[src/rtl/updown_count_checker_pkg.sv]
// Shared types and default constants for the up/down counter checker.
// State encodings are visible on the debug port, so they are fixed here.
package updown_count_checker_pkg;

    typedef enum logic [1:0] {
        IDLE  = 2'b00,
        TRACK = 2'b01,
        ERROR = 2'b10
    } state_e;

    localparam int unsigned DEF_WIDTH      = 3;
    localparam int unsigned DEF_STABLE_CYC = 2;
    localparam int unsigned DEF_WRAP_W     = 8;

endpackage

[src/rtl/updown_count_checker_cnt_sync_filter.sv]
// Two-flop synchroniser for the ripple counter bus followed by a stability filter
// that strobes accept_o once a value has been seen unchanged for STABLE_CYC cycles.
module cnt_sync_filter
    import updown_count_checker_pkg::*;
#(
    parameter int unsigned WIDTH      = DEF_WIDTH,
    parameter int unsigned STABLE_CYC = DEF_STABLE_CYC
) (
    input  logic             clk,
    input  logic             rst,
    input  logic [WIDTH-1:0] val_i,
    output logic [WIDTH-1:0] val_o,
    output logic             accept_o
);

    localparam int unsigned SW = $clog2(STABLE_CYC + 1);

    logic [WIDTH-1:0] s1_q;
    logic [WIDTH-1:0] s2_q;
    logic [WIDTH-1:0] prev_q;
    logic [SW-1:0]    stab_q;
    logic [SW-1:0]    stab_d;
    logic             same;

    assign same  = (s2_q == prev_q);
    assign val_o = s2_q;

    // Accept is taken from the next-state so it fires in the cycle the count reaches the threshold.
    assign accept_o = same && (stab_q == SW'(STABLE_CYC - 1));

    always_comb begin
        stab_d = stab_q;
        if (!same) begin
            stab_d = '0;
        end else if (stab_q != SW'(STABLE_CYC)) begin
            stab_d = stab_q + 1'b1;
        end
    end

    always_ff @(posedge clk or negedge rst) begin
        if (!rst) begin
            s1_q   <= '0;
            s2_q   <= '0;
            prev_q <= '0;
            stab_q <= '0;
        end else begin
            s1_q   <= val_i;
            s2_q   <= s1_q;
            prev_q <= s2_q;
            stab_q <= stab_d;
        end
    end

endmodule

[config.mk]
export PLATFORM = asap7
export DESIGN_NAME = cnt_sync_filter
export DESIGN_NICKNAME = d
export VERILOG_FILES = /design/src/rtl/updown_count_checker_pkg.sv /design/src/rtl/updown_count_checker_cnt_sync_filter.sv
export SDC_FILE = /design/constraint.sdc
export NUM_CORES = 1
export LEC_CHECK = 0
export ABC_CLOCK_PERIOD_IN_PS = 330
export CORE_AREA = 3 3 7.1 7.3
export CORNER = WC
export CTS_CLUSTER_SIZE = 25
export DETAILED_ROUTE_END_ITERATION = 6
export DIE_AREA = 0 0 10.1 10.3
export DONT_BUFFER_PORTS = 1
export GPL_ROUTABILITY_DRIVEN = 0
export PLACE_DENSITY_LB_ADDON = 0.08
export SYNTH_ARGS = -nofsm -noshare
export SYNTH_HDL_FRONTEND = slang
export SYNTH_SLANG_ARGS = --single-unit
[constraint.sdc]
# times in ps, capacitances in fF
create_clock -name clk -period 330 [get_ports clk]
set_clock_uncertainty 5 [all_clocks]
set_input_delay 33 -clock clk [delete_from_list [all_inputs] [get_ports clk]]
set_output_delay 33 -clock clk [all_outputs]
set_load 5 [all_outputs]
# Yosys cells after proc, flatten, opt, wreduce, memory -nomap -nowiden
# Index checks and enable logic that the tools add are counted.
[totals] elab_cells=12 out_inout_bits=4 in_bits=5 regBits=11
[op_classes] reduce_logical=1 n_mux=2 eq_ne=4 n_addsub=1
[op_table] op="$mux W2" count=2
[op_table] op="$eq A3 B3 Y1" count=1
[op_table] op="$add A2 B1 Y2 const B" count=1
[op_table] op="$eq A2 B1 Y1 const B" count=1
[op_table] op="$ne A2 B1 Y1 const B" count=1
[op_table] op="$ne A2 B2 Y1 const B" count=1
[op_table] op="$logic_and A1 B1 Y1" count=1

# Longest topological paths before layout
# Gate-level depths: netlist of the first run.
[depth] word_depth=3 depth_mapped=2 ltp_nobuf=2

# Least setup slack after synthesis of the first run
# OpenSTA, ideal clock, no wires.
[synth_path] path_type="register to output" start="register s2_q[2], in the netlist val_o[2]" end="output accept_o" n_path_buf=0 path_stages_with_launch=3 required_time_ps=292.0 arrival_time_ps=223.6 path_slack_ps=68.4 path_cell_list="DFFASRHQNx1 XNOR2x1 AND5x1"
[synth_between] elab_chain_len=2
[synth_lines] element="start, declared" line_no="updown_count_checker_cnt_sync_filter.sv:19" source="logic [WIDTH-1:0] s2_q;"
[synth_lines] element="start signal, assigned" line_no="updown_count_checker_cnt_sync_filter.sv:48" source="s2_q <= s1_q;"
[synth_lines] element="$eq A3 B3 Y1" line_no="updown_count_checker_cnt_sync_filter.sv:25" source="assign same = (s2_q == prev_q);"
[synth_lines] element="$logic_and A1 B1 Y1" line_no="updown_count_checker_cnt_sync_filter.sv:29" source="assign accept_o = same && (stab_q == SW'(STABLE_CYC - 1));"
[synth_lines] element="end, declared" line_no="updown_count_checker_cnt_sync_filter.sv:13" source="output logic accept_o"
# No other way between the ends.

# Worst setup path in the final report of the first run
# Same ends and word-level chain as after synthesis.

==> flow_metrics.tcl, run 1 <==
set metrics [dict create \
    clock_sinks 11 \
    hold_ws_ps 12.7 \
    grt_pass1_wl_um 155 \
    utilization_pct 50.5 \
    p_switching_mw 0.0147 \
    status "finished clean" \
    drv_slew 0 \
    power_density_nw_per_um2 6320 \
    grt_usage_pct 1.29 \
    place_inst 66 \
    clk_path_buf_depth 2 \
    ys_warn_count 1 \
    min_period_ps 325 \
    combPwrFrac_pct 13.7 \
    clockPowerShare_pct 36.6 \
    numCtsBuffers 3 \
    cap_violations 0 \
    crit_type "register to output port" \
    grt_pass1_vias 326 \
    start_util_pct 33.9 \
    worstSetupStartpointType "register" \
    drtIter0Drc 13 \
    cts_max_level 1 \
    min-delay-path-class "input pin to async pin" \
    cts_root_buf "BUFx2" \
    overflow 0 \
    place_ws_ps 57.4 \
    io_pins 9 \
    core.rowCount 15 \
    clk_latency_ps 58 \
    syn_to_final_growth_pct 49.1 \
    drcViolationCount 0 \
    yosysUniqueCellTypes 7 \
    critPathRequiredTime_ps 292 \
    endpoint_kind "output port" \
    clock.fmax_mhz 3070 \
    worst_slew_pin_slew_ps 96.8 \
    synth-seq-cells 11 \
    die_area_um2 104 \
    ys_seq_area_share_pct 75.1 \
    core-area_um2 16.4 \
    grt_max_degree 12 \
    finalNonFillerCells 83 \
    crit_fanout 3 \
    period_share_pct 98.6 \
    avgSynthCellArea_um2 0.214 \
    antenna_cells 0 \
    hold_viol 0 \
    p_leak_nw 58.4 \
    final-setup-viol-count 0 \
    irDropWorstVdd_uv 946 \
    ant_nets 0 \
    fin_total_pwr_mw 0.0524 \
    totalWireLength_um 93 \
    portBuffers 0 \
    rsz0062_at_grt "yes" \
    path_clk_slew_ps 30 \
    seqPwrFrac_pct 49.7 \
    p_int_mw 0.0376 \
    viasPerCell 3.67 \
    drive_above_1_share_pct 37.7 \
    crit_arrival_ps 287 \
    die_h_um 10.3 \
    relSlewSlack_pct 69.8 \
    vias 305 \
    first_pass_iters 2 \
    cts_tree "built" \
    wl_per_cell_um 1.12 \
    syn_inst 26 \
    synthesis.area_um2 5.56 \
    dp_hpwl_um 72.8 \
    die_width_um 10.1 \
    finalNetCount 59 \
    swShare_pct 28.1 \
    setup_slack_ps 4.70 \
]
[power groups by stage]
stage,logic [mW],registers [mW],clock network (mW)
after detailed placement,0.00442,0.0266,0
after global placement,0.00434,0.0266,0
after global routing,0.00770,0.0261,0.0206
final,0.00717,0.0260,0.0192
after floorplan,0.00405,0.0265,0
after CTS,0.00705,0.0261,0.0194
[flip-flops by register name (all words and copies together) (netlist names)]
| signal | flops |
|---|---|
| s1_q | 3 |
| val_o | 3 |
| prev_q | 3 |
| stab_q | 2 |
[critical path, stage by stage, from the launching register on]
cell         delay, ps
DFFASRHQNx1        100
XNOR2x1             48
AND5x2              81
[repair_timing]
action	4_1_cts	5_1_grt
setup buffers	0	1
hold endpoints to repair	14	0
pin swaps	0	1
endpoints found under the setup margin	1	1
hold buffers	12	0
resized for setup	1	0
[per-stage QoR]
| step | cell area, um2 | setup TNS, ps |
|---|---|---|
| 6_report | 8.28 | 0 |
| 5_1_grt | 8.28 | -5.46 |
| 4_1_cts | 8.21 | 0 |
| 3_5_place_dp | 6.87 | 0 |
| 3_3_place_gp | 6.87 | 0 |
| 2_1_floorplan | 5.99 | 0 |
[layout by cell type, fill, tap and decap left out]
| master | synthesis | final |
|---|---|---|
| AND4x2 | 1 | 1 |
| AND5x1 | 2 | 1 |
| AND5x2 | 0 | 1 |
| BUFx2 | 0 | 17 |
| DFFASRHQNx1 | 11 | 11 |
| INVx1 | 7 | 7 |
| TIEHIx1 | 1 | 11 |
| XNOR2x1 | 3 | 3 |
| XOR2x2 | 1 | 1 |
[final timing paths]
kind / startpoint / endpoint / slack, ps / cells after the start
setup reg to reg: val_o[2]$_DFF_PN0_ / stab_q[0]$_DFFE_PN0P_ / 81 / 2
min in group clk: val_i[2] / s1_q[2]$_DFF_PN0_ / 19 / 3
hold / removal: rst / prev_q[1]$_DFF_PN0_ / 13 / 3
hold reg to reg: s1_q[0]$_DFF_PN0_ / val_o[0]$_DFF_PN0_ / 63 / 1
setup / recovery: val_o[2]$_DFF_PN0_ / accept_o / 5 / 2
max in group asynchronous: rst / stab_q[1]$_DFFE_PN0P_ / 282 / 3
[synthesized netlist by cell type]
cell type | instances | area [um2]
DFFASRHQNx1 | 11 | 4.17
XNOR2x1 | 3 | 0.525
AND5x1 | 2 | 0.233
XOR2x2 | 1 | 0.160
TIEHIx1 | 1 | 0.0437
AND4x2 | 1 | 0.117
INVx1 | 7 | 0.306
[cell families (layout without fill, tap and decap cells)]
kind of cell,count (synthesis),count (layout),synth area share (%)
and+or+nand+nor,3,3,6.30
other,1,11,0.787
buffers and inverters,7,24,5.51
DFF,11,11,75.1
xor gates and xnor gates,4,4,12.3
[routing by layer]
layer / global-route usage [%] / vias to the layer above / wire, um
M7: 0 / - / 0
M6: 0 / 0 / 0
M5: 0.798 / 0 / 4
M4: 1.85 / 8 / 20
M3: 2.07 / 21 / 46
M2: 1.82 / 161 / 21
M1: - / 115 / -
[layout make-up]
class / instances / area [um2]
clock buffer: 4 / 0.292
fill: 91 / 8.12
inverter: 7 / 0.306
multi-input combinational: 7 / 1.21
sequential: 11 / 4.17
tap: 30 / 0.875
tie: 11 / 0.481
timing repair buffer: 13 / 0.948
Note: power is estimated with default switching activity, not from simulation.
==> run 2: changes to the inputs <==
--- a/config.mk
+++ b/config.mk
@@ -13,7 +13,7 @@
 export DIE_AREA = 0 0 10.1 10.3
 export DONT_BUFFER_PORTS = 1
 export GPL_ROUTABILITY_DRIVEN = 0
-export PLACE_DENSITY_LB_ADDON = 0.08
+export PLACE_DENSITY = 0.58
 export SYNTH_ARGS = -nofsm -noshare
 export SYNTH_HDL_FRONTEND = slang
 export SYNTH_SLANG_ARGS = --single-unit
==> run 2 against run 1 <==
Against the previous run: sequential power about the same; routed wire length up 5.4%; hold slack is essentially flat; utilization up 0.44 points; combinational power up 4.9%; fmax grew 0.91%; die area stayed put; critical path type unchanged; largest power group unchanged.
==> flow_metrics.tcl, run 2 (synthesized netlist as in run 1, its figures left out) <==
set metrics [dict create \
    status "finished clean" \
    cts_tree "built" \
    place_ws_ps 55.7 \
    final-setup-viol-count 0 \
    use_m3_pct 2.58 \
    use_m4_pct 1.61 \
    period_share_pct 97.7 \
    p_int_mw 0.0378 \
    die_width_um 10.1 \
    drcViolationCount 0 \
    clock_sinks 11 \
    dp_hpwl_um 76.7 \
    drive_above_1_share_pct 38.9 \
    core-area_um2 16.4 \
    clk_path_buf_depth 2 \
    io_pins 9 \
    multi_input_comb_area_um2 1.21 \
    grt_pass1_vias 334 \
    crit_buf_inv 0 \
    combPwrFrac_pct 14.3 \
    critPathRequiredTime_ps 292 \
    drv_slew 0 \
    relSlewSlack_pct 69.5 \
    slowest_delay_ps 98 \
    swShare_pct 28.1 \
    clock.fmax_mhz 3100 \
    power_density_nw_per_um2 6300 \
    cap_violations 0 \
    crit_type "register to output port" \
    critPathTopFamily "flip-flops" \
    clk_latency_ps 58 \
    min_period_ps 322 \
    layout.area.seq_um2 4.17 \
    syn_to_final_growth_pct 50.4 \
    die_h_um 10.3 \
    wl_per_cell_um 1.17 \
    hold_viol 0 \
    core.rowCount 15 \
    die_area_um2 104 \
    crit_arrival_ps 284 \
    grt_usage_pct 1.33 \
    cts_max_level 1 \
    vias 306 \
    antenna_cells 0 \
    grt_max_degree 12 \
    totalWireLength_um 98 \
    final_area_um2 8.35 \
    fillCellCount 89 \
    crit_fanout 3 \
    viasPerCell 3.64 \
    slowest_stage "DFFASRHQNx1" \
    setup_tns_ps 0 \
    layout_common_cells "BUFx2, DFFASRHQNx1, TIEHIx1" \
    place_inst 66 \
    clockPowerShare_pct 36.2 \
    finalNetCount 60 \
    grt_pass1_wl_um 161 \
    first_pass_iters 2 \
    numCtsBuffers 3 \
    start_util_pct 33.9 \
    min-delay-path-class "input pin to async pin" \
    top_usage_layer "M3" \
    p_leak_nw 59.3 \
    seqPwrFrac_pct 49.5 \
    setup_slack_ps 7.64 \
    finalNonFillerCells 84 \
    path_cells "XNOR2x1 -> AND5x2" \
    place_area_um2 6.87 \
    ant_nets 0 \
    endpoint_kind "output port" \
    p_switching_mw 0.0148 \
    irDropWorstVdd_uv 1240 \
    worst_slew_pin_slew_ps 97.7 \
    worstSetupStartpointType "register" \
    layout_commonest_cell "BUFx2" \
    path_clk_slew_ps 31 \
    drtIter0Drc 11 \
    portBuffers 0 \
    overflow 0 \
    cts_root_buf "BUFx2" \
    use_m2_pct 1.69 \
]
[run 2: worst paths after layout]
| path | startpoint | to | slack (ps) | cells after the start |
|---|---|---|---|---|
| max | val_o[0]$_DFF_PN0_ | accept_o | 8 | 2 |
| min | rst | s1_q[1]$_DFF_PN0_ | 13 | 3 |
| max reg2reg | val_o[0]$_DFF_PN0_ | stab_q[0]$_DFFE_PN0P_ | 56 | 3 |
| min reg2reg | s1_q[2]$_DFF_PN0_ | val_o[2]$_DFF_PN0_ | 63 | 1 |
| max in group asynchronous | rst | prev_q[2]$_DFF_PN0_ | 281 | 3 |
| min in group clk | val_i[0] | s1_q[0]$_DFF_PN0_ | 19 | 3 |
[run 2: power groups by stage]
stage	sequential (mW)	clock (mW)	combinational (mW)
final	0.0261	0.0191	0.00752
after global routing	0.0261	0.0206	0.00801
after CTS	0.0261	0.0194	0.00709
after detailed placement	0.0267	0	0.00443
after global placement	0.0266	0	0.00431
after floorplan	0.0265	0	0.00405
[run 2: what timing repair did]
| item | in CTS | in global routing |
|---|---|---|
| setup buffers | 0 | 2 |
| endpoints found under the hold margin | 14 | 0 |
| hold buffers | 12 | 0 |
| endpoints found under the setup margin | 1 | 1 |
| pin swaps | 0 | 3 |
| gates resized for setup | 1 | 0 |
[run 2: cell type report]
type                    count  area share (%)
well taps                  30            10.5
tie cells                  11            5.76
clock buffers               4            3.49
flip-flops and latches     11            49.9
multi-input cells           7            14.5
inverters                   7            3.66
repair buffers             14            12.2
[run 2: worst reg2reg max path, delay by kind of cell, from the launching register on]
family	cells	stage delay [ps]
buffers and inverters	1	37
flip-flops	1	98
AND/OR/NAND/NOR	1	59
XOR/XNOR	1	47
[run 2: layer usage]
layer  wire [um]  up-vias  part of all wire [%]
M7             0        -                     0
M6             0        0                     0
M5             4        0                   4.1
M4            17        6                    17
M3            50       14                    51
M2            25      169                    26
M1             -      117                     -
[run 2: per-stage QoR]
stage	util (%)	hold slack [ps]	total power, mW
after floorplan	-	-0.248	0.0306
after global placement	41.9	0.287	0.0309
after detailed placement	41.9	0.333	0.0311
after CTS	50.0	12.4	0.0526
after global routing	50.9	11.9	0.0548
final	50.9	12.7	0.0527
==> run 3: changes to the inputs <==
==> constraint.sdc (replaced) <==
# times in ps, capacitances in fF
create_clock -name clk -period 330 [get_ports clk]
set_clock_uncertainty 5 [all_clocks]
set_input_delay 66 -clock clk [delete_from_list [all_inputs] [get_ports clk]]
set_output_delay 66 -clock clk [all_outputs]
set_load 5 [all_outputs]
==> run 3 against run 2 <==
Against the previous run: the flow now finishes with violations (setup timing); routed wire length fell by 5.1%; die area is the same; register-to-register slack improved by 6 ps; global-route usage down 0.11 points; non-clock buffer count is 2 lower; critical path depth stayed put; sequential power about the same; worst setup slack worse by 27 ps; via count down 2.0%; utilization fell by 0.71 points; largest cell class unchanged; highest routed layer unchanged.
==> flow_metrics.tcl, run 3 (synthesized netlist as in run 1, its figures left out) <==
set metrics [dict create \
    status "complete, but fails checks" \
    violations "setup timing" \
    drtIter0Drc 7 \
    clockPowerShare_pct 36.5 \
    rsz0062_at_grt "yes" \
    syn_to_final_growth_pct 48.3 \
    core-area_um2 16.4 \
    grt_pass1_wl_um 146 \
    relSlewSlack_pct 71.4 \
    clock_sinks 11 \
    first_pass_iters 3 \
    layout_common_cells "BUFx2, DFFASRHQNx1, TIEHIx1" \
    vias 300 \
    layout_commonest_cell "BUFx2" \
    portBuffers 0 \
    cap_violations 0 \
    drv_slew 0 \
    crit_fanout 3 \
    power_density_nw_per_um2 6360 \
    drcViolationCount 0 \
    wl_m4_um 18 \
    final-setup-viol-count 1 \
    start_util_pct 33.9 \
    finalNetCount 58 \
    hold_viol 0 \
    dp_hpwl_um 77.7 \
    p_int_mw 0.0376 \
    swShare_pct 28.1 \
    ant_nets 0 \
    min-delay-path-class "input pin to async pin" \
    die_area_um2 104 \
    core.rowCount 15 \
    min_period_ps 349 \
    critPathRequiredTime_ps 259 \
    totalWireLength_um 93 \
    worst_slew_pin_slew_ps 91.5 \
    wl_m2_um 22 \
    wl_m3_um 48 \
    r2r_slack_ps 62 \
    worstSetupStartpointType "register" \
    io_pins 9 \
    cts_tree "built" \
    overflow 0 \
    hold_ws_ps 24.4 \
    antenna_cells 0 \
    drive_above_1_share_pct 40.4 \
    grt_max_degree 12 \
    clock.fmax_mhz 2860 \
    die_h_um 10.3 \
    clk_path_buf_depth 2 \
    die_width_um 10.1 \
    viasPerCell 3.66 \
    period_share_pct 106 \
    wl_per_cell_um 1.13 \
    endpoint_kind "output port" \
    place_ws_ps 25.3 \
    cts_max_level 1 \
    grt_pass1_vias 323 \
    crit_arrival_ps 278 \
    p_leak_nw 58.1 \
    seqPwrFrac_pct 49.7 \
    irDropWorstVdd_uv 1270 \
    setup_slack_ps -19.0 \
    p_switching_mw 0.0147 \
    clk_latency_ps 58 \
    numCtsBuffers 3 \
    grt_usage_pct 1.21 \
    cts_root_buf "BUFx2" \
    path_clk_slew_ps 31 \
    combPwrFrac_pct 13.9 \
    crit_type "register to output port" \
]
## run 3: final cells by class
type | instances | area, um2
fillers | 86 | 8.16
flip-flops and latches | 11 | 4.17
multi-input cells | 7 | 1.21
repair buffers | 12 | 0.875
well taps | 30 | 0.875
tie cells | 11 | 0.481
inverters | 7 | 0.335
clock buffers | 4 | 0.292
## run 3: what timing repair did
item                                   CTS  global route
pin swaps                                3             0
setup endpoints to repair                1             3
resized for setup                        1             2
setup buffers                            4             0
endpoints found under the hold margin   14             7
gates cloned                             0             0
hold buffers                             7             1
## run 3: critical path: stages, from the launching register on
cell and delay (ps):
DFFASRHQNx1 97, XNOR2x1 44, AND5x2 78
## run 3: through the flow
step / TNS, ps / area, um2 / utilization (%) / total power [mW] / instances
2_1_floorplan: 0 / 5.99 / - / 0.0306 / 36
3_3_place_gp: 0 / 6.87 / 41.9 / 0.0309 / 66
4_1_cts: -23.5 / 8.14 / 49.6 / 0.0527 / 81
6_report: -19.0 / 8.24 / 50.2 / 0.0524 / 82
5_1_grt: -28.4 / 8.24 / 50.2 / 0.0543 / 82
3_5_place_dp: 0 / 6.87 / 41.9 / 0.0311 / 66
## run 3: metal layers
metal | GRT usage, % | up-vias | part of all wire (%)
M1 | - | 115 | -
M2 | 1.49 | 167 | 24
M3 | 2.21 | 13 | 52
M4 | 1.69 | 5 | 19
M5 | 0.722 | 0 | 3.2
M6 | 0 | 0 | 0
M7 | 0 | - | 0
## run 3: power groups by stage
stage | registers, mW | clock network (mW) | logic (mW)
3_5_place_dp | 0.0266 | 0 | 0.00441
4_1_cts | 0.0261 | 0.0195 | 0.00708
3_3_place_gp | 0.0266 | 0 | 0.00431
6_report | 0.0260 | 0.0191 | 0.00726
2_1_floorplan | 0.0265 | 0 | 0.00405
5_1_grt | 0.0261 | 0.0205 | 0.00775
## run 3: final timing paths
| check | start | depth (start not counted) | endpoint |
|---|---|---|---|
| worst max-delay path | val_o[1]$_DFF_PN0_ | 2 | accept_o |
| worst min-delay path | rst | 2 | stab_q[1]$_DFFE_PN0P_ |
| worst max register to register | prev_q[2]$_DFF_PN0_ | 3 | stab_q[0]$_DFFE_PN0P_ |
| worst min register to register | s1_q[2]$_DFF_PN0_ | 1 | val_o[2]$_DFF_PN0_ |
| max in group asynchronous | rst | 2 | val_o[2]$_DFF_PN0_ |
| min in group clk | val_i[0] | 2 | s1_q[0]$_DFF_PN0_ |
